The PDK used here is ASAP7 with modified .lib files: the timing, capacitance and power values were changed, while the .lef, .gds and wire RC files are unchanged. All results below are for the modified .lib, and differ from what the original PDK gives.

**config.mk**
```make
export PLATFORM = asap7
export DESIGN_NAME = lock_ctrl_fsm
export DESIGN_NICKNAME = d
export VERILOG_FILES = /design/src/rtl/lock_pkg.sv /design/src/rtl/lock_timer.sv /design/src/rtl/lock_ctrl_fsm.sv
export SDC_FILE = /design/constraint.sdc
export NUM_CORES = 1
export LEC_CHECK = 0
export ABC_AREA = 1
export BUFFER_PORTS_ARGS = -buffer_cell BUFx2_ASAP7_75t_R
export CAP_MARGIN = 20
export CELL_PAD_IN_SITES_DETAIL_PLACEMENT = 0
export CELL_PAD_IN_SITES_GLOBAL_PLACEMENT = 1
export CORE_MARGIN = 1
export CORE_UTILIZATION = 51
export CORNER = WC
export DETAILED_ROUTE_END_ITERATION = 6
export GPL_TIMING_DRIVEN = 0
export MAX_ROUTING_LAYER = M5
export PLACE_DENSITY = 0.92
export SLEW_MARGIN = 20
export SYNTH_ARGS = -nofsm -noshare
export SYNTH_HDL_FRONTEND = slang
export SYNTH_HIERARCHICAL = 1
export SYNTH_MINIMUM_KEEP_SIZE = 0
export SYNTH_SLANG_ARGS = --single-unit
export WC_NLDM_LIB_FILES = /design/modified/asap7sc7p5t_AO_RVT_SS_nldm_211120.lib /design/modified/asap7sc7p5t_INVBUF_RVT_SS_nldm_220122.lib /design/modified/asap7sc7p5t_OA_RVT_SS_nldm_211120.lib /design/modified/asap7sc7p5t_SIMPLE_RVT_SS_nldm_211120.lib /design/modified/asap7sc7p5t_SEQ_RVT_SS_nldm_220123.lib
```
**constraint.sdc**
```tcl
# times in ps, capacitances in fF
create_clock -name clk -period 720 [get_ports clk]
set_input_delay 216 -clock clk [delete_from_list [all_inputs] [get_ports clk]]
set_output_delay 216 -clock clk [all_outputs]
set_load 0.5 [all_outputs]
```
**src/rtl/lock_pkg.sv**
```systemverilog
// Shared types and constants for the keypad lock controller: FSM state
// encoding, special key codes and the digit classifier.
package lock_pkg;

  typedef enum logic [2:0] {
    S_IDLE     = 3'd0,
    S_ENTRY    = 3'd1,
    S_CHECK    = 3'd2,
    S_UNLOCKED = 3'd3,
    S_NEW_PIN  = 3'd4,
    S_LOCKOUT  = 3'd5
  } state_e;

  localparam logic [3:0] KEY_STAR = 4'hE;
  localparam logic [3:0] KEY_HASH = 4'hF;
  localparam logic [3:0] KEY_CHG  = 4'hA;

  // Wide enough for 1.25e9 cycles at 125 MHz.
  localparam int TIMER_W = 31;

  function automatic logic is_digit(input logic [3:0] code);
    return code <= 4'd9;
  endfunction

endpackage

```
**src/rtl/lock_timer.sv**
```systemverilog
// Loadable down-counter shared by the unlock, lockout and entry-timeout
// phases. It stops at zero and flags it.
module lock_timer
  import lock_pkg::*;
#(
  parameter int W = TIMER_W
) (
  input  logic         clk,
  input  logic         rst,
  input  logic         load,
  input  logic [W-1:0] load_val,
  output logic         zero
);

  logic [W-1:0] count_q;
  logic [W-1:0] count_d;

  always_comb begin
    count_d = count_q;
    if (load) begin
      count_d = load_val;
    end else if (count_q != '0) begin
      count_d = count_q - W'(1);
    end
  end

  // NOTE: sequential state is updated with non-blocking assignments only, so
  // every flop samples the pre-edge value of its neighbours.
  always_ff @(posedge clk or posedge rst) begin
    if (rst) begin
      count_q <= '0;
    end else begin
      count_q <= count_d;
    end
  end

  assign zero = (count_q == '0);

endmodule

```
**src/rtl/lock_ctrl_fsm.sv**
```systemverilog
// Keypad lock sequencer: collects PIN digits on key-press edges, checks them
// against the stored PIN, drives unlock/lockout and handles PIN change.
module lock_ctrl_fsm
  import lock_pkg::*;
#(
  parameter int                    PIN_LEN        = 4,
  parameter int                    MAX_FAILS      = 3,
  parameter logic [PIN_LEN*4-1:0]  DEFAULT_PIN    = 16'h1234,
  parameter int unsigned           UNLOCK_CYCLES  = 625000000,
  parameter int unsigned           LOCKOUT_CYCLES = 1250000000,
  parameter int unsigned           TIMEOUT_CYCLES = 1250000000
) (
  input  logic       clk,
  input  logic       rst,
  input  logic [3:0] key_code,
  input  logic       key_valid,
  output logic       unlocked,
  output logic       locked_out,
  output logic       ok_pulse,
  output logic       err_pulse,
  output logic [3:0] digit_count,
  output logic [3:0] fail_count,
  output logic [2:0] state
);

  localparam int PW = PIN_LEN * 4;

  state_e        state_q, state_d;
  logic [PW-1:0] entry_buf_q, entry_buf_d;
  logic [PW-1:0] pin_q, pin_d;
  logic [3:0]    digit_count_q, digit_count_d;
  logic [3:0]    fail_count_q, fail_count_d;
  logic          ok_pulse_q, ok_pulse_d;
  logic          err_pulse_q, err_pulse_d;
  logic          unlocked_q, unlocked_d;
  logic          locked_out_q, locked_out_d;
  logic          key_valid_q, key_valid_d;
  logic          key_armed_q, key_armed_d;

  logic                tmr_load;
  logic [TIMER_W-1:0]  tmr_val;
  logic                tmr_zero;

  logic          key_event;
  logic          key_digit;
  logic          count_full;
  logic          in_entry;
  logic [PW-1:0] buf_shift;
  logic [3:0]    fail_inc;

  // A key still held when reset releases must be let go before it can fire,
  // so edges are only accepted once key_valid has been seen low.
  assign key_event  = key_valid & ~key_valid_q & key_armed_q;
  assign key_digit  = key_event & is_digit(key_code);
  assign count_full = (digit_count_q == 4'(PIN_LEN));
  assign in_entry   = (state_q == S_ENTRY);
  assign buf_shift  = (entry_buf_q << 4) | PW'(key_code);
  assign fail_inc   = fail_count_q + 4'd1;

  // NOTE: every signal assigned here gets a default first; a path that leaves
  // one unassigned would infer a latch.
  always_comb begin
    state_d       = state_q;
    entry_buf_d   = entry_buf_q;
    pin_d         = pin_q;
    digit_count_d = digit_count_q;
    fail_count_d  = fail_count_q;
    ok_pulse_d    = 1'b0;
    err_pulse_d   = 1'b0;
    key_valid_d   = key_valid;
    key_armed_d   = key_armed_q | ~key_valid;
    tmr_load      = 1'b0;
    tmr_val       = '0;

    unique case (state_q)
      S_IDLE: begin
        if (key_digit) begin
          entry_buf_d   = PW'(key_code);
          digit_count_d = 4'd1;
          state_d       = S_ENTRY;
        end
      end

      S_ENTRY, S_NEW_PIN: begin
        if (key_digit) begin
          tmr_load = 1'b1;
          if (!count_full) begin
            entry_buf_d   = buf_shift;
            digit_count_d = digit_count_q + 4'd1;
          end
        end else if (key_event && key_code == KEY_STAR) begin
          entry_buf_d   = '0;
          digit_count_d = '0;
          state_d       = in_entry ? S_IDLE : S_UNLOCKED;
        end else if (key_event && key_code == KEY_HASH) begin
          if (in_entry) begin
            state_d = S_CHECK;
          end else begin
            if (count_full) begin
              pin_d      = entry_buf_q;
              ok_pulse_d = 1'b1;
            end else begin
              err_pulse_d = 1'b1;
            end
            entry_buf_d   = '0;
            digit_count_d = '0;
            state_d       = S_UNLOCKED;
          end
        end else if (tmr_zero) begin
          entry_buf_d   = '0;
          digit_count_d = '0;
          state_d       = in_entry ? S_IDLE : S_UNLOCKED;
        end
      end

      S_CHECK: begin
        entry_buf_d   = '0;
        digit_count_d = '0;
        if (count_full && entry_buf_q == pin_q) begin
          ok_pulse_d   = 1'b1;
          fail_count_d = '0;
          state_d      = S_UNLOCKED;
        end else begin
          err_pulse_d  = 1'b1;
          fail_count_d = fail_inc;
          state_d      = (fail_inc == 4'(MAX_FAILS)) ? S_LOCKOUT : S_IDLE;
        end
      end

      S_UNLOCKED: begin
        if (key_event && key_code == KEY_HASH) begin
          state_d = S_IDLE;
        end else if (key_event && key_code == KEY_CHG) begin
          entry_buf_d   = '0;
          digit_count_d = '0;
          state_d       = S_NEW_PIN;
        end else if (tmr_zero) begin
          state_d = S_IDLE;
        end
      end

      S_LOCKOUT: begin
        if (tmr_zero) begin
          fail_count_d = '0;
          state_d      = S_IDLE;
        end
      end

      default: state_d = S_IDLE;
    endcase

    // Any state change restarts the timer with the duration of the new state.
    if (state_d != state_q) begin
      tmr_load = 1'b1;
    end
    unique case (state_d)
      S_UNLOCKED:         tmr_val = TIMER_W'(UNLOCK_CYCLES - 1);
      S_LOCKOUT:          tmr_val = TIMER_W'(LOCKOUT_CYCLES - 1);
      S_ENTRY, S_NEW_PIN: tmr_val = TIMER_W'(TIMEOUT_CYCLES - 1);
      default:            tmr_val = '0;
    endcase

    unlocked_d   = (state_d == S_UNLOCKED) || (state_d == S_NEW_PIN);
    locked_out_d = (state_d == S_LOCKOUT);
  end

  // NOTE: the stored PIN is a handful of flops, not a memory, so it is reset
  // to DEFAULT_PIN like any other register.
  always_ff @(posedge clk or posedge rst) begin
    if (rst) begin
      state_q       <= S_IDLE;
      entry_buf_q   <= '0;
      pin_q         <= DEFAULT_PIN;
      digit_count_q <= '0;
      fail_count_q  <= '0;
      ok_pulse_q    <= 1'b0;
      err_pulse_q   <= 1'b0;
      unlocked_q    <= 1'b0;
      locked_out_q  <= 1'b0;
      key_valid_q   <= 1'b0;
      key_armed_q   <= 1'b0;
    end else begin
      state_q       <= state_d;
      entry_buf_q   <= entry_buf_d;
      pin_q         <= pin_d;
      digit_count_q <= digit_count_d;
      fail_count_q  <= fail_count_d;
      ok_pulse_q    <= ok_pulse_d;
      err_pulse_q   <= err_pulse_d;
      unlocked_q    <= unlocked_d;
      locked_out_q  <= locked_out_d;
      key_valid_q   <= key_valid_d;
      key_armed_q   <= key_armed_d;
    end
  end

  lock_timer #(.W(TIMER_W)) u_timer (
    .clk      (clk),
    .rst      (rst),
    .load     (tmr_load),
    .load_val (tmr_val),
    .zero     (tmr_zero)
  );

  assign unlocked    = unlocked_q;
  assign locked_out  = locked_out_q;
  assign ok_pulse    = ok_pulse_q;
  assign err_pulse   = err_pulse_q;
  assign digit_count = digit_count_q;
  assign fail_count  = fail_count_q;
  assign state       = state_q;

endmodule

```
**asap7_excerpts/config.mk**
```make
# Some lines of asap7/config.mk
# A value set with ?= is a default, which the design's own settings replace.
export DONT_USE_CELLS          = *x1p*_ASAP7* *xp*_ASAP7*
export DONT_USE_CELLS          += SDF* ICG*
export PLACE_DENSITY ?= 0.60
export MIN_ROUTING_LAYER       ?= M2
export MIN_CLK_ROUTING_LAYER   ?= M4
export MAX_ROUTING_LAYER       ?= M7
```
**asap7_excerpts/tech.lef**
```lef
# Some lines of asap7/lef/asap7_tech_1x_201209.lef
LAYER M2
  TYPE ROUTING ;
  DIRECTION HORIZONTAL ;
  WIDTH 0.018 ;
  PITCH 0.045 0.036 ;
END M2
LAYER M3
  TYPE ROUTING ;
  DIRECTION VERTICAL ;
  PITCH 0.036 ;
  WIDTH 0.018 ;
END M3
LAYER M4
  TYPE ROUTING ;
  DIRECTION HORIZONTAL ;
  PITCH 0.048 ;
  WIDTH 0.024 ;
END M4
LAYER M5
  TYPE ROUTING ;
  DIRECTION VERTICAL ;
  PITCH 0.048 ;
  WIDTH 0.024 ;
END M5
LAYER M6
  TYPE ROUTING ;
  DIRECTION HORIZONTAL ;
  PITCH 0.064 ;
  WIDTH 0.032 ;
END M6
LAYER M7
  TYPE ROUTING ;
  DIRECTION VERTICAL ;
  PITCH 0.064 ;
  WIDTH 0.032 ;
  TYPE ROUTING ;
  DIRECTION VERTICAL ;
END M7
# Some lines of asap7/lef/asap7sc7p5t_28_R_1x_220121a.lef
SITE asap7sc7p5t
  CLASS CORE ;
  SIZE 0.054 BY 0.270 ;
END asap7sc7p5t
```
**asap7_excerpts/setRC.tcl**
```tcl
# Some lines of asap7/setRC.tcl
# Resistance in kohm and capacitance in fF, per um of wire. Final timing uses extracted values instead.
set_layer_rc -layer M2 -resistance 4.62311E-02 -capacitance 1.84542E-01
set_layer_rc -layer M3 -resistance 3.63251E-02 -capacitance 1.53955E-01
set_layer_rc -layer M4 -resistance 2.03083E-02 -capacitance 1.89434E-01
set_layer_rc -layer M5 -resistance 1.93005E-02 -capacitance 1.71593E-01
set_layer_rc -layer M6 -resistance 1.18619E-02 -capacitance 1.76146E-01
set_layer_rc -layer M7 -resistance 1.25311E-02 -capacitance 1.47030E-01
set_wire_rc -signal -resistance 3.23151E-02 -capacitance 1.73323E-01
set_wire_rc -clock -resistance 5.13971E-02 -capacitance 1.44549E-01
```
**asap7_excerpts/modified/cells.lib**
```liberty
/* modified .lib (not the original values) */
/* An excerpt, not the whole library; the values are the modified ones that the flow read. It holds,
   for a selection of cell families, the type with the most instances after synthesis of the first
   run. It also covers part of the worst setup path after layout of the first run. Delay tables are
   given for some arcs of that path, cut to the rows and columns near its slews and loads. Where
   several tables fit an arc's edges, the slowest sets its delay; tables that set no delay on this
   path are left out. Further tables are examples, with their first few index points only. Units and
   nominal conditions, the same in each file, are given once. Everything else is left out. */
/* /design/modified/asap7sc7p5t_AO_RVT_SS_nldm_211120.lib (modified) */
library (asap7sc7p5t_AO_RVT_SS_nldm_211120) {
  delay_model : table_lookup;
  capacitive_load_unit (1,ff);
  leakage_power_unit : "1pW";
  time_unit : "1ps";
  voltage_unit : "1V";
  input_threshold_pct_fall : 50;
  input_threshold_pct_rise : 50;
  nom_voltage : 0.63;
  output_threshold_pct_fall : 50;
  output_threshold_pct_rise : 50;
  slew_lower_threshold_pct_fall : 10;
  slew_lower_threshold_pct_rise : 10;
  slew_upper_threshold_pct_fall : 90;
  slew_upper_threshold_pct_rise : 90;
  lu_table_template (delay_template_7x7_x1) {
    variable_1 : input_net_transition;
    variable_2 : total_output_net_capacitance;
  }
  power_lut_template (power_template_7x7_x1) {
    variable_1 : input_transition_time;
    variable_2 : total_output_net_capacitance;
  }
  cell (AO21x1_ASAP7_75t_R) {
    area : 0.08748;
    leakage_power () {
      value : 1388.15;
    }
    pin (Y) {
      direction : output;
      function : "(A1 * A2) + (B)";
      timing () {
        related_pin : "B";
        timing_sense : positive_unate;
        timing_type : combinational;
        when : "(!A1 * A2)";
        cell_rise (delay_template_7x7_x1) {
          index_1 ("10, 20, 40");
          index_2 ("0.72, 1.44, 2.88");
          values ( \
            "12.2445, 15.0532, 20.4271", \
            "14.2521, 17.0583, 22.4518", \
            "17.4858, 20.3318, 25.7315" \
          );
        }
      }
      internal_power () {
        related_pin : "B";
        when : "(!A1 * !A2)";
        rise_power (power_template_7x7_x1) {
          index_1 ("5, 10, 20");
          index_2 ("0.72, 1.44");
          values ( \
            "0.0866958, 0.0895398", \
            "0.0841845, 0.0871386", \
            "0.0795672, 0.082181" \
          );
        }
      }
    }
    pin (A1) {
      direction : input;
      capacitance : 0.607117;
    }
    pin (A2) {
      direction : input;
      capacitance : 0.623337;
    }
    pin (B) {
      direction : input;
      capacitance : 0.624386;
    }
  }
}
/* /design/modified/asap7sc7p5t_INVBUF_RVT_SS_nldm_220122.lib (modified) */
library (asap7sc7p5t_INVBUF_RVT_SS_nldm_211120) {
  lu_table_template (delay_template_7x7_x1) {
    variable_1 : input_net_transition;
    variable_2 : total_output_net_capacitance;
  }
  cell (BUFx2_ASAP7_75t_R) {
    area : 0.0729;
    leakage_power () {
      value : 2263.08;
    }
    pin (Y) {
      direction : output;
      function : "A";
      timing () {
        related_pin : "A";
        timing_sense : positive_unate;
        timing_type : combinational;
        cell_rise (delay_template_7x7_x1) {
          index_1 ("20, 40");
          index_2 ("5.76, 11.52, 23.04, 46.08");
          values ( \
            "39.0107, 55.2711, 87.462, 151.673", \
            "44.9567, 61.1441, 93.3432, 157.567" \
          );
        }
      }
    }
    pin (A) {
      direction : input;
      capacitance : 0.501435;
    }
  }
  cell (INVx1_ASAP7_75t_R) {
    area : 0.04374;
    leakage_power () {
      value : 883.947;
    }
    pin (Y) {
      direction : output;
      function : "!A";
      timing () {
        related_pin : "A";
        timing_sense : negative_unate;
        timing_type : combinational;
        cell_fall (delay_template_7x7_x1) {
          index_1 ("10, 20, 40");
          index_2 ("1.44, 2.88, 5.76");
          values ( \
            "9.83675, 14.9733, 25.1186", \
            "12.6021, 17.7089, 27.9001", \
            "17.1795, 23.3047, 33.4869" \
          );
        }
      }
    }
    pin (A) {
      direction : input;
      capacitance : 0.671369;
    }
  }
}
/* /design/modified/asap7sc7p5t_OA_RVT_SS_nldm_211120.lib (modified) */
library (asap7sc7p5t_OA_RVT_SS_nldm_211120) {
  lu_table_template (delay_template_7x7_x1) {
    variable_1 : input_net_transition;
    variable_2 : total_output_net_capacitance;
  }
  cell (OAI21x1_ASAP7_75t_R) {
    area : 0.11664;
    leakage_power () {
      value : 1431.91;
    }
    pin (Y) {
      direction : output;
      function : "(!A1 * !A2) + (!B)";
      timing () {
        related_pin : "A1";
        timing_sense : negative_unate;
        timing_type : combinational;
        cell_rise (delay_template_7x7_x1) {
          index_1 ("20, 40, 80");
          index_2 ("0.72, 1.44");
          values ( \
            "13.6839, 16.9499", \
            "17.4242, 21.3007", \
            "22.2993, 27.3183" \
          );
        }
      }
    }
    pin (A1) {
      direction : input;
      capacitance : 1.34699;
    }
    pin (A2) {
      direction : input;
      capacitance : 1.14542;
    }
    pin (B) {
      direction : input;
      capacitance : 1.5295;
    }
  }
}
/* /design/modified/asap7sc7p5t_SIMPLE_RVT_SS_nldm_211120.lib (modified) */
library (asap7sc7p5t_SIMPLE_RVT_SS_nldm_211120) {
  lu_table_template (delay_template_7x7_x1) {
    variable_1 : input_net_transition;
    variable_2 : total_output_net_capacitance;
  }
  power_lut_template (power_template_7x7_x1) {
    variable_1 : input_transition_time;
    variable_2 : total_output_net_capacitance;
  }
  cell (AND2x2_ASAP7_75t_R) {
    area : 0.08748;
    leakage_power () {
      value : 2574.64;
    }
    pin (Y) {
      direction : output;
      function : "(A * B)";
    }
    pin (A) {
      direction : input;
      capacitance : 0.492246;
    }
    pin (B) {
      direction : input;
      capacitance : 0.539427;
    }
  }
  cell (AND3x1_ASAP7_75t_R) {
    area : 0.08748;
    pin (Y) {
      direction : output;
      function : "(A * B * C)";
      timing () {
        related_pin : "C";
        timing_sense : positive_unate;
        timing_type : combinational;
        cell_rise (delay_template_7x7_x1) {
          index_1 ("40, 80");
          index_2 ("2.88, 5.76");
          values ( \
            "44.1581, 58.7733", \
            "49.1989, 63.9689" \
          );
        }
      }
    }
    pin (A) {
      direction : input;
      capacitance : 0.603535;
    }
    pin (B) {
      direction : input;
      capacitance : 0.562246;
    }
    pin (C) {
      direction : input;
      capacitance : 0.561377;
    }
  }
  cell (NAND2x1_ASAP7_75t_R) {
    area : 0.08748;
    leakage_power () {
      value : 1050.5;
    }
    pin (Y) {
      direction : output;
      function : "(!A) + (!B)";
      timing () {
        related_pin : "B";
        timing_sense : negative_unate;
        timing_type : combinational;
        cell_fall (delay_template_7x7_x1) {
          index_1 ("80, 160");
          index_2 ("0.72, 1.44");
          values ( \
            "16.016, 20.9229", \
            "20.1448, 27.0026" \
          );
        }
      }
      internal_power () {
        related_pin : "B";
        rise_power (power_template_7x7_x1) {
          index_1 ("5, 10");
          index_2 ("0.72, 1.44");
          values ( \
            "0.162576, 0.167661", \
            "0.155899, 0.162266" \
          );
        }
      }
    }
    pin (A) {
      direction : input;
      capacitance : 1.27636;
    }
    pin (B) {
      direction : input;
      capacitance : 1.27573;
    }
  }
  cell (NOR2x1_ASAP7_75t_R) {
    area : 0.08748;
    leakage_power () {
      value : 1771.81;
    }
    pin (Y) {
      direction : output;
      function : "(!A * !B)";
      timing () {
        related_pin : "B";
        timing_sense : negative_unate;
        timing_type : combinational;
        cell_rise (delay_template_7x7_x1) {
          index_1 ("20, 40");
          index_2 ("2.88, 5.76, 11.52");
          values ( \
            "31.5397, 50.4631, 88.0542", \
            "38.0691, 56.9755, 94.6849" \
          );
        }
      }
    }
    pin (A) {
      direction : input;
      capacitance : 1.10004;
    }
    pin (B) {
      direction : input;
      capacitance : 1.11812;
    }
  }
  cell (OR2x2_ASAP7_75t_R) {
    area : 0.08748;
    leakage_power () {
      value : 1293.65;
    }
    pin (Y) {
      direction : output;
      function : "(A) + (B)";
      timing () {
        related_pin : "B";
        timing_sense : positive_unate;
        timing_type : combinational;
        cell_rise (delay_template_7x7_x1) {
          index_1 ("10, 20, 40");
          index_2 ("1.44, 2.88, 5.76");
          values ( \
            "18.0227, 21.5171, 27.9801", \
            "20.3902, 23.9137, 30.3343", \
            "24.9741, 28.4845, 34.886" \
          );
        }
      }
    }
    pin (A) {
      direction : input;
      capacitance : 0.633866;
    }
    pin (B) {
      direction : input;
      capacitance : 0.65234;
    }
  }
  cell (TIEHIx1_ASAP7_75t_R) {
    area : 0.04374;
    leakage_power () {
      value : 1.01567;
    }
    pin (H) {
      direction : output;
      function : "1";
    }
  }
  cell (XNOR2x2_ASAP7_75t_R) {
    area : 0.16038;
    leakage_power () {
      value : 4001.55;
    }
    pin (Y) {
      direction : output;
      function : "(A * B) + (!A * !B)";
      timing () {
        related_pin : "A";
        timing_sense : positive_unate;
        timing_type : combinational;
        when : "B";
        cell_rise (delay_template_7x7_x1) {
          index_1 ("5, 10");
          index_2 ("1.44, 2.88");
          values ( \
            "24.4917, 29.0116", \
            "25.5081, 30.0297" \
          );
        }
      }
    }
    pin (A) {
      direction : input;
      capacitance : 0.956322;
    }
    pin (B) {
      direction : input;
      capacitance : 0.910318;
    }
  }
}
/* /design/modified/asap7sc7p5t_SEQ_RVT_SS_nldm_220123.lib (modified) */
library (asap7sc7p5t_SEQ_RVT_SS_nldm_220123) {
  lu_table_template (delay_template_7x7) {
    variable_1 : input_net_transition;
    variable_2 : total_output_net_capacitance;
  }
  power_lut_template (passive_power_template_7x1) {
    variable_1 : input_transition_time;
  }
  cell (DFFASRHQNx1_ASAP7_75t_R) {
    area : 0.37908;
    leakage_power () {
      value : 3643.99;
    }
    pin (QN) {
      direction : output;
      function : "IQN";
      timing () {
        related_pin : "CLK";
        timing_sense : non_unate;
        timing_type : rising_edge;
        cell_rise (delay_template_7x7) {
          index_1 ("10, 20, 40");
          index_2 ("2.88, 5.76, 11.52");
          values ( \
            "63.2814, 77.5622, 102.392", \
            "65.6672, 79.9482, 104.775", \
            "70.0954, 84.3814, 109.248" \
          );
        }
      }
    }
    pin (CLK) {
      direction : input;
      capacitance : 0.542477;
      internal_power () {
        when : "(!D * !RESETN * !SETN * !QN)";
        rise_power (passive_power_template_7x1) {
          index_1 ("5, 10, 20");
          values ( \
            "0.186796, 0.185412, 0.183221" \
          );
        }
      }
    }
    pin (D) {
      direction : input;
      capacitance : 0.659764;
    }
    pin (RESETN) {
      direction : input;
      capacitance : 0.880031;
    }
    pin (SETN) {
      direction : input;
      capacitance : 1.28301;
    }
    ff (IQN,IQNN) {
      clear : "!SETN";
      clocked_on : "CLK";
      next_state : "!D";
      preset : "!RESETN";
    }
  }
}
```
# results with the modified .lib
Word level (Yosys, flattened, before mapping)
Index checks and enable logic that the tools add are counted.

storage, ports and cells
  input port bits = 7
  register bits = 80
  output and inout port bits = 15
  word-level logic and storage cells = 120

operators by class
  bitwise gates (word level) = 10
  multiplexer cells = 55
  reductions and logical operators = 16
  order comparisons = 1
  add/sub/neg operators = 3
  eq/ne operators = 23

operators with widths
  cell                                                 number
  2-to-1 mux 16 bit                                    9
  one-hot mux 16 bit (4 select lines)                  1
  2-to-1 mux 31 bit                                    2
  one-hot mux 31 bit (2 select lines)                  1
  2-to-1 mux 4 bit                                     10
  zero test 31 bit                                     1
  nonzero test 31 bit                                  1
  subtractor 31 x 1 -> 31 bit, second input constant   1
  2-to-1 mux 3 bit                                     10
  equality test 16 bit                                 1
  2-to-1 mux 1 bit                                     16
  bitwise OR 16 x 4 -> 16 bit                          1
  one-hot mux 4 bit (4 select lines)                   1
  one-hot mux 3 bit (5 select lines)                   1
  equality test 3 bit, second input constant           4
  equality test 4 bit, second input constant           3
  != test 5 bit, second input constant                 2
  equality test 3 x 2 -> 1 bit, second input constant  3
  adder 4 x 1 -> 4 bit, second input constant          2
  != test 2 bit, second input constant                 4
  one-hot mux 4 bit (2 select lines)                   1
  AND reduction 7 bit                                  1
  equality test 3 x 1 -> 1 bit, second input constant  2
  AND reduction 6 bit                                  1
  other kinds (18)                                     29

Depth between registers and ports, before layout
Gate-level depths: netlist of the first run.

  depth after elaboration = 12
  gate-level depth with buffers = 20
  gate-level depth less buffers = 16

Modules after synthesis
Netlist of the first run, hierarchy kept.

by module, submodules not included
  module         area each (um2)  instances  seq. area each (um2)  cells an instance
  lock_ctrl_fsm  43.478           1          18.575                318
  lock_timer     35.663           1          11.751                281

Worst setup path before layout of the first run
Ideal clock, no wire load.

  path type = input to register
  from = input key_code[3]
  to = register u_timer.count_q[2]
  stages on the path = 15
  data arrival time = 601.6 ps
  path slack = 95.8 ps
  data required time = 697.4 ps
  buffers on the path = 3
  library setup time = 22.6 ps
  cell sequence = BUFx2 -> AND4x1 -> AO21x1 -> INVx1 -> AOI21x1 -> OR2x2 -> AOI21x1 -> AOI211x1 -> NAND2x1 -> AO21x1 -> BUFx2 -> INVx1 -> BUFx2 -> OAI21x1 -> OAI21x1

between the ends
  elaborated cells between the ends (all ways) = 27
  those cells by class = order compare (1); eq/ne (8); mux (12); bitwise (1); reduce/logical (5)

RTL lines
  what                                                            line                                       text
  start, declared                                                 lock_ctrl_fsm.sv:15                        input logic [3:0] key_code,
  equality test 4 bit                                             lock_ctrl_fsm.sv:95, lock_ctrl_fsm.sv:131
  logical AND 1 bit                                               lock_ctrl_fsm.sv:95, lock_ctrl_fsm.sv:131
  2-to-1 mux 3 bit                                                lock_ctrl_fsm.sv:95                        end else if (key_event && key_code == KEY_HASH) begin
  2-to-1 mux 3 bit                                                lock_ctrl_fsm.sv:91                        end else if (key_event && key_code == KEY_STAR) begin
  2-to-1 mux 3 bit                                                lock_ctrl_fsm.sv:85                        if (key_digit) begin
  one-hot mux 3 bit (5 select lines)                              lock_ctrl_fsm.sv:75                        unique case (state_q)
  != test 3 bit                                                   lock_ctrl_fsm.sv:153                       if (state_d != state_q) begin
  2-to-1 mux 1 bit (*)                                            lock_ctrl_fsm.sv:153
  named net tmr_load                                              lock_ctrl_fsm.sv:40                        logic tmr_load;
  2-to-1 mux 31 bit / nonzero test 2 bit (equally long branches)  -
  end signal, assigned                                            lock_timer.sv:33                           count_q <= count_d;
  end, declared                                                   lock_timer.sv:15                           logic [W-1:0] count_q;

The timed path passes the listed nets; every way through them passes the cells marked *.
A chain may end at the register's enable or synchronous reset.

Worst setup path in the final report of the first run
  from = register u_timer.count_q[19]
  to = register u_timer.count_q[8]

between the ends
  word-level cells in the longest chain between the ends = 9
  elaborated cells between the ends (all ways) = 14
  those cells by class = eq/ne (1); mux (10); reduce/logical (3)

ends and longest elaborated chain
  what                                                            line                  text
  zero test 31 bit (*)                                            lock_timer.sv:37      assign zero = (count_q == '0);
  named net tmr_zero                                              lock_ctrl_fsm.sv:42   logic tmr_zero;
  2-to-1 mux 3 bit                                                lock_ctrl_fsm.sv:109  end else if (tmr_zero) begin
  2-to-1 mux 3 bit                                                lock_ctrl_fsm.sv:95
  2-to-1 mux 3 bit                                                lock_ctrl_fsm.sv:91
  2-to-1 mux 3 bit                                                lock_ctrl_fsm.sv:85
  one-hot mux 3 bit (5 select lines) (*)                          lock_ctrl_fsm.sv:75
  != test 3 bit (*)                                               lock_ctrl_fsm.sv:153
  2-to-1 mux 1 bit (*)                                            lock_ctrl_fsm.sv:153
  named net tmr_load                                              lock_ctrl_fsm.sv:40
  2-to-1 mux 31 bit / nonzero test 2 bit (equally long branches)  -

Marked as above.

The excerpt's cells in the synthesized netlist of the first run
instances and area
  library cell                   number  total area (um2)
  NAND2x1                        92      8.048
  DFFASRHQNx1                    80      30.326
  INVx1                          71      3.106
  AO21x1                         61      5.336
  NOR2x1                         43      3.762
  AND2x2                         29      2.537
  OAI21x1                        25      2.916
  AND3x1                         17      1.487
  OR2x2                          15      1.312
  BUFx2                          13      0.948
  XNOR2x2                        11      1.764
  TIEHIx1                        2       0.087
  types not in the excerpt (31)  140     17.511
  all cells                      599     79.140

Slew, load and delay along the final worst setup path of the first run
Loads are pin plus wire capacitance. Wire resistance can move a delay away from a plain table lookup.

start of the path
  path type = register to register
  clock arrival at the launching flip-flop = 82.6 ps

arc by arc
  library cell  timing arc  transitions   input wire delay (ps)  input slew (ps)  output load (fF)  cell delay (ps)
  DFFASRHQNx1   CLK -> QN   rise -> rise  0.0                    39.2             5.60              82.8
  NAND2x1       A -> Y      rise -> fall  1.5                    65.2             1.27              17.9
  NOR2x1        B -> Y      fall -> rise  0.1                    20.0             3.98              38.6
  AND3x1        C -> Y      rise -> rise  0.2                    66.6             3.49              50.5
  AND4x2        B -> Y      rise -> rise  0.3                    46.1             5.28              59.0
  BUFx12f       A -> Y      rise -> rise  1.0                    42.5             16.80             34.3
  AO21x1        B -> Y      rise -> rise  2.4                    27.0             1.98              20.2
  INVx1         A -> Y      rise -> fall  0.1                    20.2             1.91              14.2
  AOI21x1       A2 -> Y     fall -> rise  0.2                    17.5             3.49              20.3
  OR2x2         B -> Y      rise -> rise  0.4                    34.7             1.14              23.0
  AOI21x1       A2 -> Y     rise -> fall  0.1                    10.2             2.20              10.6
  AOI211x1      C -> Y      fall -> rise  0.2                    17.1             7.86              50.8
  NAND2x1       B -> Y      rise -> fall  0.4                    104.7            0.64              16.7
  AO21x1        A1 -> Y     fall -> fall  0.0                    20.2             0.56              18.8
  BUFx2         A -> Y      fall -> fall  0.0                    7.7              4.88              33.4
  INVx1         A -> Y      fall -> rise  0.5                    28.7             2.66              22.7
  BUFx2         A -> Y      rise -> rise  0.1                    32.9             17.37             74.4
  OAI21x1       B -> Y      rise -> fall  2.3                    117.9            1.44              27.5
  OAI21x1       A1 -> Y     fall -> rise  0.1                    29.9             0.79              15.8

end of the path
  data arrival time = 724.0 ps
  data required time = 784.4 ps
  path slack = 60.3 ps

# results with the modified .lib
==> results.yml, run 1 <==
floorplan:
  initial_core_util_pct: 52.4
  io_pins: 22
  die_w_um: 14.5
  die_h_um: 14.5
  dieArea_sq_um: 209
  rows: 45
  coreArea_sq_um: 151
yosys:
  synthTopCellsByArea: "DFFASRHQNx1, NAND2x1, AO21x1"
  synth_adder_area_share_pct: 0
  synthSimpleGateAreaFrac_pct: 28.3
  synth-xor-area-share_pct: 2.84
  synth_comb_area_leader: "simple AND/OR/NAND/NOR gates"
  synthesis.area_sq_um: 79.1
  synth_compound_area_share_pct: 22.1
  synth-async-reset-ratio_pct: 100
  seq_area_frac_synth_pct: 38.3
  synth-seq-cells: 80
  ys.flop_type: "DFFASRHQNx1"
  syn_area_per_cell_sq_um: 0.132
  postSynthCellCount: 599
  yosys.area.top_type: "DFFASRHQNx1"
  synth_warnings: 33
  yosysTopAreaCellShare_pct: 38.3
  synth_cell_types: 43
worst_setup_path:
  cp_slowest_cell: "DFFASRHQNx1"
  crit_required_ps: 784
  reg2reg_depth: 18
  crit_fanout: 14
  crit_type: "reg2reg"
  cp_data_arrival_time_ps: 724
  path_cells: "NAND2x1 -> NOR2x1 -> AND3x1 -> AND4x2 -> BUFx12f -> AO21x1 -> INVx1 -> AOI21x1 -> OR2x2 -> AOI21x1 -> AOI211x1 -> NAND2x1 -> AO21x1 -> BUFx2 -> INVx1 -> BUFx2 -> OAI21x1 -> OAI21x1"
  crit_path_max_incr_delay_ps: 83
  cp-end-kind: "flip-flop"
  startpoint: "u_timer/count_q[19]"
  r2r-start: "u_timer/count_q[19]"
  cp_num_buf_inv: 5
  timing.critical_path.depth: 18
  cp_top_family: "simple AND/OR/NAND/NOR gates"
  cp-start-kind: "flip-flop"
status:
  status: "finished clean"
power_and_ir_drop:
  comb_power_share_pct: 45.9
  leakage_uw: 1.04
  netSwitchingFraction_pct: 45.8
  p_seq_share_pct: 29.2
  p_sw_uw: 168
  internal_power_uw: 198
  clock_power_share_pct: 24.9
  power.density_nw_per_um2: 4070
  peakVddDrop_uv: 1430
route:
  routed_wl_mm: 1.49
  dr_total_vias: 5426
  dr.pass1.iters: 6
  routedWlPerCell_um: 1.84
  drc: 0
  drtIter0Drc: 82
  final_antenna_net_count: 0
  viasPerCell: 6.67
sta:
  skew_ps: 8.01
  grt_setup_unrepaired: "no"
  timing.setup.tns_ps: 0
  finalCritPeriodShare_pct: 91.6
  worstMarginPinSlew_ps: 173
  max_freq_mhz: 1520
  hold_viol: 0
  slew_headroom_pct: 46.1
  drv_slew: 0
  setup_viol: 0
  min_period_ps: 660
  worst_slack_ps: 60.3
cts:
  cts_tree: "done"
  postCtsHoldBufs: 0
  numCtsBuffers: 9
  clk_path_buf_depth: 2
  root_buffer: "BUFx4"
  path_clk_slew_ps: 39
  h-tree-depth: 3
  clk_latency_ps: 85
  cts_sinks: 80
  cts_resized: 0
  cts_setup_buffers: 0
final_layout:
  antenna_cells: 0
  nets: 725
  drive_gt1_share_pct: 23.2
  synthToLayoutAreaGrowth_pct: 14.2
global_route:
  grt_pass1_wl_mm: 2.47
  grt_overflow: 0
  grt_max_degree: 20
  grtUsageTotal_pct: 11.9
  grt_pass1_vias: 5211
placement:
  post-place-ws_ps: 50.3
  hpwl_mm: 1.15
  io_buffers: 20
  place_congestion: 0.596
min_path:
  hold_path.class: "reg2reg"
  hold-path-cell-count: 1
  hp-start: "key_armed_q"
run:
  drv_cap: 0
-- routing by layer --
layer	GRT usage (%)	wire length, um	part of all wire (%)
M2	21.3	568	38
M7	-	0	0
M3	18.9	758	51
M4	2.11	146	9.8
M6	-	0	0
M5	1.98	20	1.3
-- worst paths after layout --
| check | slack [ps] | end |
|---|---|---|
| max | 60 | u_timer/count_q[8] |
| min | 57 | key_armed_q |
| max reg2reg | 60 | u_timer/count_q[8] |
| min reg2reg | 57 | key_armed_q |
| max in group asynchronous | 456 | pin_q[4] |
| min in group asynchronous | 157 | entry_buf_q[13] |
-- area by class of cell --
| class | instances | area, sq um |
|---|---|---|
| inverters | 81 | 3.81 |
| clock inverters | 5 | 0.729 |
| repair buffers | 23 | 2.30 |
| fillers | 788 | 60.6 |
| well taps | 90 | 2.62 |
| plain buffers | 24 | 2.76 |
| multi-input cells | 411 | 42.2 |
| clock buffers | 11 | 1.79 |
| tie cells | 88 | 3.85 |
| flip-flops and latches | 80 | 30.3 |
-- per-stage QoR --
stage / cells / instance area [sq um] / util (%) / total power [uW] / hold WS [ps]
finish: 813 / 90.4 / 59.9 / 368 / 56.9
global route: 813 / 90.4 / 59.9 / 380 / 59.2
CTS: 813 / 90.4 / 59.9 / 368 / 56.6
detailed placement: 797 / 87.8 / 58.2 / 277 / 56.9
global placement: 794 / 86.9 / 57.6 / 274 / 56.2
floorplan: 684 / 82.9 / - / 259 / 54.6
-- placed cells by master, fill, tap and decap left out, types with 9 or more instances in the layout --
master,instances
BUFx4,9
AND2x2,29
TIEHIx1,80
OR3x1,12
AO22x2,12
XNOR2x2,11
DFFASRHQNx1,80
AND3x1,17
OAI21x1,25
OR2x2,15
AOI21x1,35
BUFx2,33
AO21x1,61
INVx1,69
NAND2x1,92
NOR2x1,43
-- synth_stat cells, types with 7 or more instances --
cell         instances
INVx1               71
AOI21x1             35
OR3x1               12
AO22x2              12
AO21x1              61
NOR2x1              43
XNOR2x2             11
INVx2                7
AND4x1               8
OAI21x1             25
OR2x2               15
AND3x1              17
DFFASRHQNx1         80
BUFx2               13
AND2x2              29
NAND2x1             92
-- power by group through the flow --
stage	Sequential (uW)	Combinational [uW]	Clock, uW
final	107	169	91.6
after global routing	108	177	95.4
after CTS	107	168	92.3
after detailed placement	109	168	0
after global placement	109	165	0
after floorplan	107	152	0
-- sequential cells by signal (all words and copies together), names as in the netlist --
name and count:
u_timer/count_q 31, entry_buf_q 16, pin_q 16, digit_count 4
fail_count 4, state 3, err_pulse 1, key_armed_q 1
key_valid_q 1, locked_out 1, ok_pulse 1, unlocked 1
-- cells by family (layout without fill, tap and decap cells) --
logic type             after synthesis  in the layout
AND/OR/NAND/NOR                    241            241
AO/OA/AOI/OAI                      156            156
buffers and inverters              105            144
flip-flops                          80             80
XOR/XNOR                            14             14
other                                3             88
(Power assumes the default switching activity.)
==> run 2: changes to the inputs <==
- CAP_MARGIN: 20 -> 10
- PLACE_DENSITY: 0.92 -> 0.91
- SYNTH_HIERARCHICAL: 1 -> default
- SYNTH_MINIMUM_KEEP_SIZE: 0 -> default
# results with the modified .lib
==> run 2 against run 1 <==
Effect of this change:
- design area decreased by 5.8%
- critical path depth fell by 8
- cell count decreased by 11%
- utilization is 0.38 points lower
- synthesized area shrank 5.3%
- sequential share of layout area rose by 2.1 points
- combinational power increased by 24%
==> results.yml, run 2 <==
cts:
  clk_path_buf_depth: 2
  cts_setup_buffers: 0
  path_clk_slew_ps: 37
  clk_latency_ps: 84
  cts_resized: 0
  root_buffer: "BUFx4"
  cts_sinks: 80
  h-tree-depth: 3
  postCtsHoldBufs: 0
  cts_tree: "done"
  numCtsBuffers: 9
worst_setup_path:
  cp_data_arrival_time_ps: 580
  cp_slowest_cell: "AND5x1"
  crit_required_ps: 781
  path_cells: "BUFx2 -> AND3x1 -> AND2x2 -> AND2x2 -> NAND2x1 -> AND5x1 -> NAND2x1 -> INVx1 -> BUFx2 -> OA21x2"
  r2r_slack_ps: 245
  crit_type: "in2reg"
  crit_fanout: 10
  reg2reg_depth: 14
  cp-end-kind: "flip-flop"
  r2r-start: "u_timer.count_q[0]"
  crit_path_max_incr_delay_ps: 67
  r2r-end: "u_timer.count_q[6]"
  cp-start-kind: "primary input"
final_layout:
  synthToLayoutAreaGrowth_pct: 13.6
  antenna_cells: 0
  post-route-util_pct: 59.5
  multi_input_area_sq_um: 38.5
  nFillCells: 725
  reg_top3: "u_timer.count_q x31, entry_buf_q x16, pin_q x16"
  layout.cells.non_filler: 726
  drive_gt1_share_pct: 26.0
  regArea_sq_um: 30.3
  largest_register_ffs: 31
  layout_common_cells: "DFFASRHQNx1, TIEHIx1, AO21x1"
  max_flop_register: "u_timer.count_q"
  stdcell_area_sq_um: 85.1
  nets: 640
floorplan:
  rows: 44
  initial_core_util_pct: 52.4
  dieArea_sq_um: 199
  coreArea_sq_um: 143
  io_pins: 22
  die_h_um: 14.1
  die_w_um: 14.1
yosys:
  postSynthCellCount: 520
  yosys.area.top_type: "DFFASRHQNx1"
  yosysTopAreaCellShare_pct: 40.5
  yosysMostFrequentCell: "DFFASRHQNx1"
  ys.flop_type: "DFFASRHQNx1"
  seq_area_frac_synth_pct: 40.5
  synthTopCellsByCount: "DFFASRHQNx1, AO21x1, INVx1, NAND2x1, AOI21x1"
  syn_area_per_cell_sq_um: 0.144
  synth-async-reset-ratio_pct: 100
  synth_cell_types: 39
  synthTopCellsByArea: "DFFASRHQNx1, AO21x1, AOI21x1"
  synth-seq-cells: 80
  synthesis.area_sq_um: 74.9
  synth_warnings: 1
global_route:
  grtUsageTotal_pct: 11.0
  grt_pass1_vias: 4521
  grt_pass1_wl_mm: 2.14
  grt_overflow: 0
  grt_max_degree: 36
route:
  drtIter0Drc: 65
  dr_total_vias: 4867
  final_antenna_net_count: 0
  routedWlPerCell_um: 1.80
  viasPerCell: 6.70
  drc: 0
  routed_wl_mm: 1.31
  dr.pass1.iters: 2
min_path:
  hold_path.class: "reg2reg"
  hp-start: "key_armed_q"
  hold-path-cell-count: 1
  holdPathEnd: "key_armed_q"
placement:
  place_congestion: 0.597
  place_inst: 710
  placed_cell_area_sq_um: 83.1
  hpwl_um: 981
  io_buffers: 21
power_and_ir_drop:
  leakage_uw: 0.947
  power.density_nw_per_um2: 4850
  peakVddDrop_uv: 1710
sta:
  finalCritPeriodShare_pct: 72.1
  max_freq_mhz: 1930
  worstMarginPinSlew_ps: 92.3
  min_period_ps: 519
  skew_ps: 7.16
  slew_headroom_pct: 71.2
  timing.setup.tns_ps: 0
  drv_slew: 0
  grt_setup_unrepaired: "no"
  setup_viol: 0
  hold_ws_ps: 53.6
  hold_viol: 0
status:
  status: "finished clean"
run:
  drv_cap: 0
## run 2: cell types whose count changed in the layout (fill, tap and decap cells not counted), sizes merged, moves of 7 or more
| cell | delta |
|---|---|
| XOR2 | +11 |
| INV | -14 |
| NOR2 | -18 |
| NAND3 | +20 |
| OA21 | +17 |
| AO22 | -13 |
| OR3 | -7 |
| NAND2 | -53 |
| TIELO | -8 |
| OAI21 | -19 |
## run 2: worst max-delay path: cells and delay by family
kind / cells / cell delay (ps)
buf+inv: 3 / 99
simple gates: 6 / 231
compound gates: 1 / 31
## run 2: cell families (layout without fill, tap and decap cells)
family | after synthesis | count (layout) | share of synthesized area (%)
AOI/OAI and AO/OA | 141 | 141 | 20.0
and+or+nand+nor | 182 | 182 | 25.0
other | 1 | 80 | 0.0584
DFF | 80 | 80 | 40.5
xor gates and xnor gates | 30 | 30 | 6.42
buffers and inverters | 86 | 125 | 8.06
## run 2: cell type report
class,count,share of cell area (%)
tie cells,80,4.11
clock buffers,11,1.76
plain buffers,20,3.56
clock inverters,5,0.548
repair buffers,23,2.55
inverters,66,3.58
well taps,88,3.01
flip-flops and latches,80,35.6
multi-input cells,353,45.2
## run 2: per-stage QoR
step | setup WS [ps] | power, uW
2_1_floorplan | 90.3 | 314
6_report | 201 | 413
4_1_cts | 204 | 413
3_5_place_dp | 118 | 334
3_3_place_gp | -24.8 | 329
5_1_grt | 192 | 427
## run 2: worst max-delay path by stage
stage          startpoint             end  slack (ps)  cells past startpoint
2_1_floorplan         rst       pin_q[12]          90                      1
3_3_place_gp          rst        pin_q[5]         -25                      2
3_5_place_dp    key_valid  entry_buf_q[6]         118                     10
4_1_cts         key_valid  entry_buf_q[5]         204                     10
5_1_grt         key_valid  entry_buf_q[5]         192                     10
6_report        key_valid  entry_buf_q[5]         201                     10
## run 2: power breakdown
group	switching, uW	total (uW)	leakage, uW	internal (uW)
Combinational	106	210	0.737	103
Clock	44.7	80.6	0.0428	35.8
Sequential	22.0	122	0.167	100
Total	173	413	0.947	239
## run 2: metal layers
layer / routed length (um) / global-route usage [%] / vias to the layer above
M3: 659 / 16.8 / 239
M5: 21 / 2.03 / 0
M7: 0 / - / -
M4: 105 / 1.84 / 22
M6: 0 / - / 0
M2: 520 / 20.6 / 2734
M1: - / - / 1872
==> run 3: changes to the inputs <==
- CORE_UTILIZATION: 51 -> 46
- PLACE_DENSITY: 0.91 -> 0.87
- clock period: 720 -> 455 ps (I/O delays scaled with it)
# results with the modified .lib
==> run 3 against run 2 <==
Effect of this change:
- sequential share of layout area is 0.84 points lower
- global-route usage shrank 0.77 points
- die area up 9.3%
- clock skew down 0.13 ps
- wire length up 3.2%
- first-iteration DRC count increased by 25%
- combinational power up 71%
- flip-flop and latch count unchanged
- design area up 2.4%
- sequential power is 55% higher
- cell count rose by 2.9%
- critical endpoint is now entry_buf_q[7]
- largest cell class unchanged
==> results.yml, run 3 (same netlist as run 2, synthesis figures left out) <==
final_layout:
  nFillCells: 797
  drive_gt1_share_pct: 28.2
  layout_common_cells: "DFFASRHQNx1, TIEHIx1, AO21x1"
  post-route-util_pct: 55.3
  max_flop_register: "u_timer.count_q"
  synthToLayoutAreaGrowth_pct: 16.4
  regArea_sq_um: 30.3
  multi_input_area_sq_um: 38.7
  stdcell_area_sq_um: 87.2
  antenna_cells: 0
  reg_top3: "u_timer.count_q x31, entry_buf_q x16, pin_q x16"
  nets: 658
  largest_register_ffs: 31
worst_setup_path:
  crit_path_max_incr_delay_ps: 60
  crit_required_ps: 516
  cp_data_arrival_time_ps: 501
  crit_fanout: 10
  cp-start-kind: "flip-flop"
  r2r_slack_ps: 15
  cp_num_buf_inv: 4
  cpMostUsedCell: "NAND2x1"
  cp-end-kind: "flip-flop"
  cp_slowest_cell: "DFFASRHQNx1"
  cp_top_family: "simple AND/OR/NAND/NOR gates"
  crit_type: "reg2reg"
  path_cells: "BUFx8 -> INVx3 -> OR3x1 -> NAND2x1 -> AND2x2 -> NAND2x1 -> AND5x2 -> NAND2x1 -> INVx1 -> BUFx3 -> OA21x2"
floorplan:
  rows: 46
  coreArea_sq_um: 158
  die_w_um: 14.8
  dieArea_sq_um: 218
  die_h_um: 14.8
  io_pins: 22
  initial_core_util_pct: 47.5
power_and_ir_drop:
  finalPower_uw: 690
  power.density_nw_per_um2: 7910
  peakVddDrop_uv: 3420
  leakage_uw: 0.989
placement:
  placed_cell_area_sq_um: 83.3
  io_buffers: 21
  place_congestion: 0.582
  hpwl_um: 996
cts:
  cts_sinks: 80
  clk_path_buf_depth: 2
  root_buffer: "BUFx4"
  postCtsHoldBufs: 0
  cts_tree: "done"
  numCtsBuffers: 9
  path_clk_slew_ps: 33
  h-tree-depth: 3
  clk_latency_ps: 82
route:
  wl_m4_um: 99
  routedWlPerCell_um: 1.80
  dr_total_vias: 4949
  drc: 0
  routed_wl_mm: 1.35
  dr.pass1.iters: 4
  drtIter0Drc: 81
  viasPerCell: 6.63
  wl_m3_um: 656
  final_antenna_net_count: 0
  m2_length_um: 569
global_route:
  grt_pass1_wl_mm: 2.18
  grt_overflow: 0
  grtUsageTotal_pct: 10.2
  grt_max_degree: 35
  grt_pass1_vias: 4644
sta:
  slew_headroom_pct: 68.3
  max_freq_mhz: 2270
  min_period_ps: 440
  worstMarginPinSlew_ps: 101
  setup_viol: 0
  skew_ps: 7.03
  drv_slew: 0
  hold_ws_ps: 54.3
  finalCritPeriodShare_pct: 96.8
  hold_viol: 0
run:
  drv_cap: 0
min_path:
  hold_path.class: "reg2reg"
status:
  status: "finished clean"
==> run 3: cell types whose count changed in the layout (fill, tap and decap cells not counted), moves of 2 or more <==
cell	before	now
INVx5	4	1
BUFx2	29	44
BUFx6f	4	6
BUFx3	1	3
==> run 3: report_power, final <==
group          total, uW  internal [uW]  switching (uW)
sequential           189            159            29.7
clock                141           78.8            62.4
combinational        360            181             179
==> run 3: layer usage <==
| layer | up-vias | part of all wire [%] | track usage (%) |
|---|---|---|---|
| M5 | 0 | 1.6 | 1.75 |
| M2 | 2792 | 42 | 19.8 |
| M1 | 1907 | - | - |
| M7 | - | 0 | - |
| M3 | 229 | 49 | 15.2 |
| M4 | 21 | 7.3 | 1.75 |
| M6 | 0 | 0 | - |
==> run 3: layout make-up <==
| type | instances | share of cell area [%] |
|---|---|---|
| Buffer | 20 | 3.51 |
| Clock buffer | 14 | 2.51 |
| Clock inverter | 1 | 0.0836 |
| Inverter | 66 | 3.50 |
| Multi-Input combinational cell | 353 | 44.4 |
| Sequential cell | 80 | 34.8 |
| Tap cell | 92 | 3.08 |
| Tie cell | 80 | 4.01 |
| Timing Repair Buffer | 41 | 4.08 |
==> run 3: timing repair <==
item,CTS,global route
endpoints found under the setup margin,35,36
pin swaps,3,2
setup buffers,12,6
gates resized for setup,1,3
==> run 3: stage by stage <==
step	setup WS, ps	setup TNS (ps)	std cells
3_3_place_gp	-72.0	-2830	712
3_5_place_dp	-73.1	-2930	714
5_1_grt	-0.513	-1.51	747
4_1_cts	-0.0638	-0.0638	741
2_1_floorplan	2.26	0	599
6_report	14.8	0	747
==> run 3: worst paths after layout <==
| kind | startpoint | end | cells after the start |
|---|---|---|---|
| max | state[0] | entry_buf_q[7] | 11 |
| min | key_armed_q | key_armed_q | 1 |
| max reg2reg | state[0] | entry_buf_q[7] | 11 |
| min reg2reg | key_armed_q | key_armed_q | 1 |
| max in group asynchronous | rst | pin_q[2] | 3 |
| min in group asynchronous | rst | pin_q[14] | 2 |
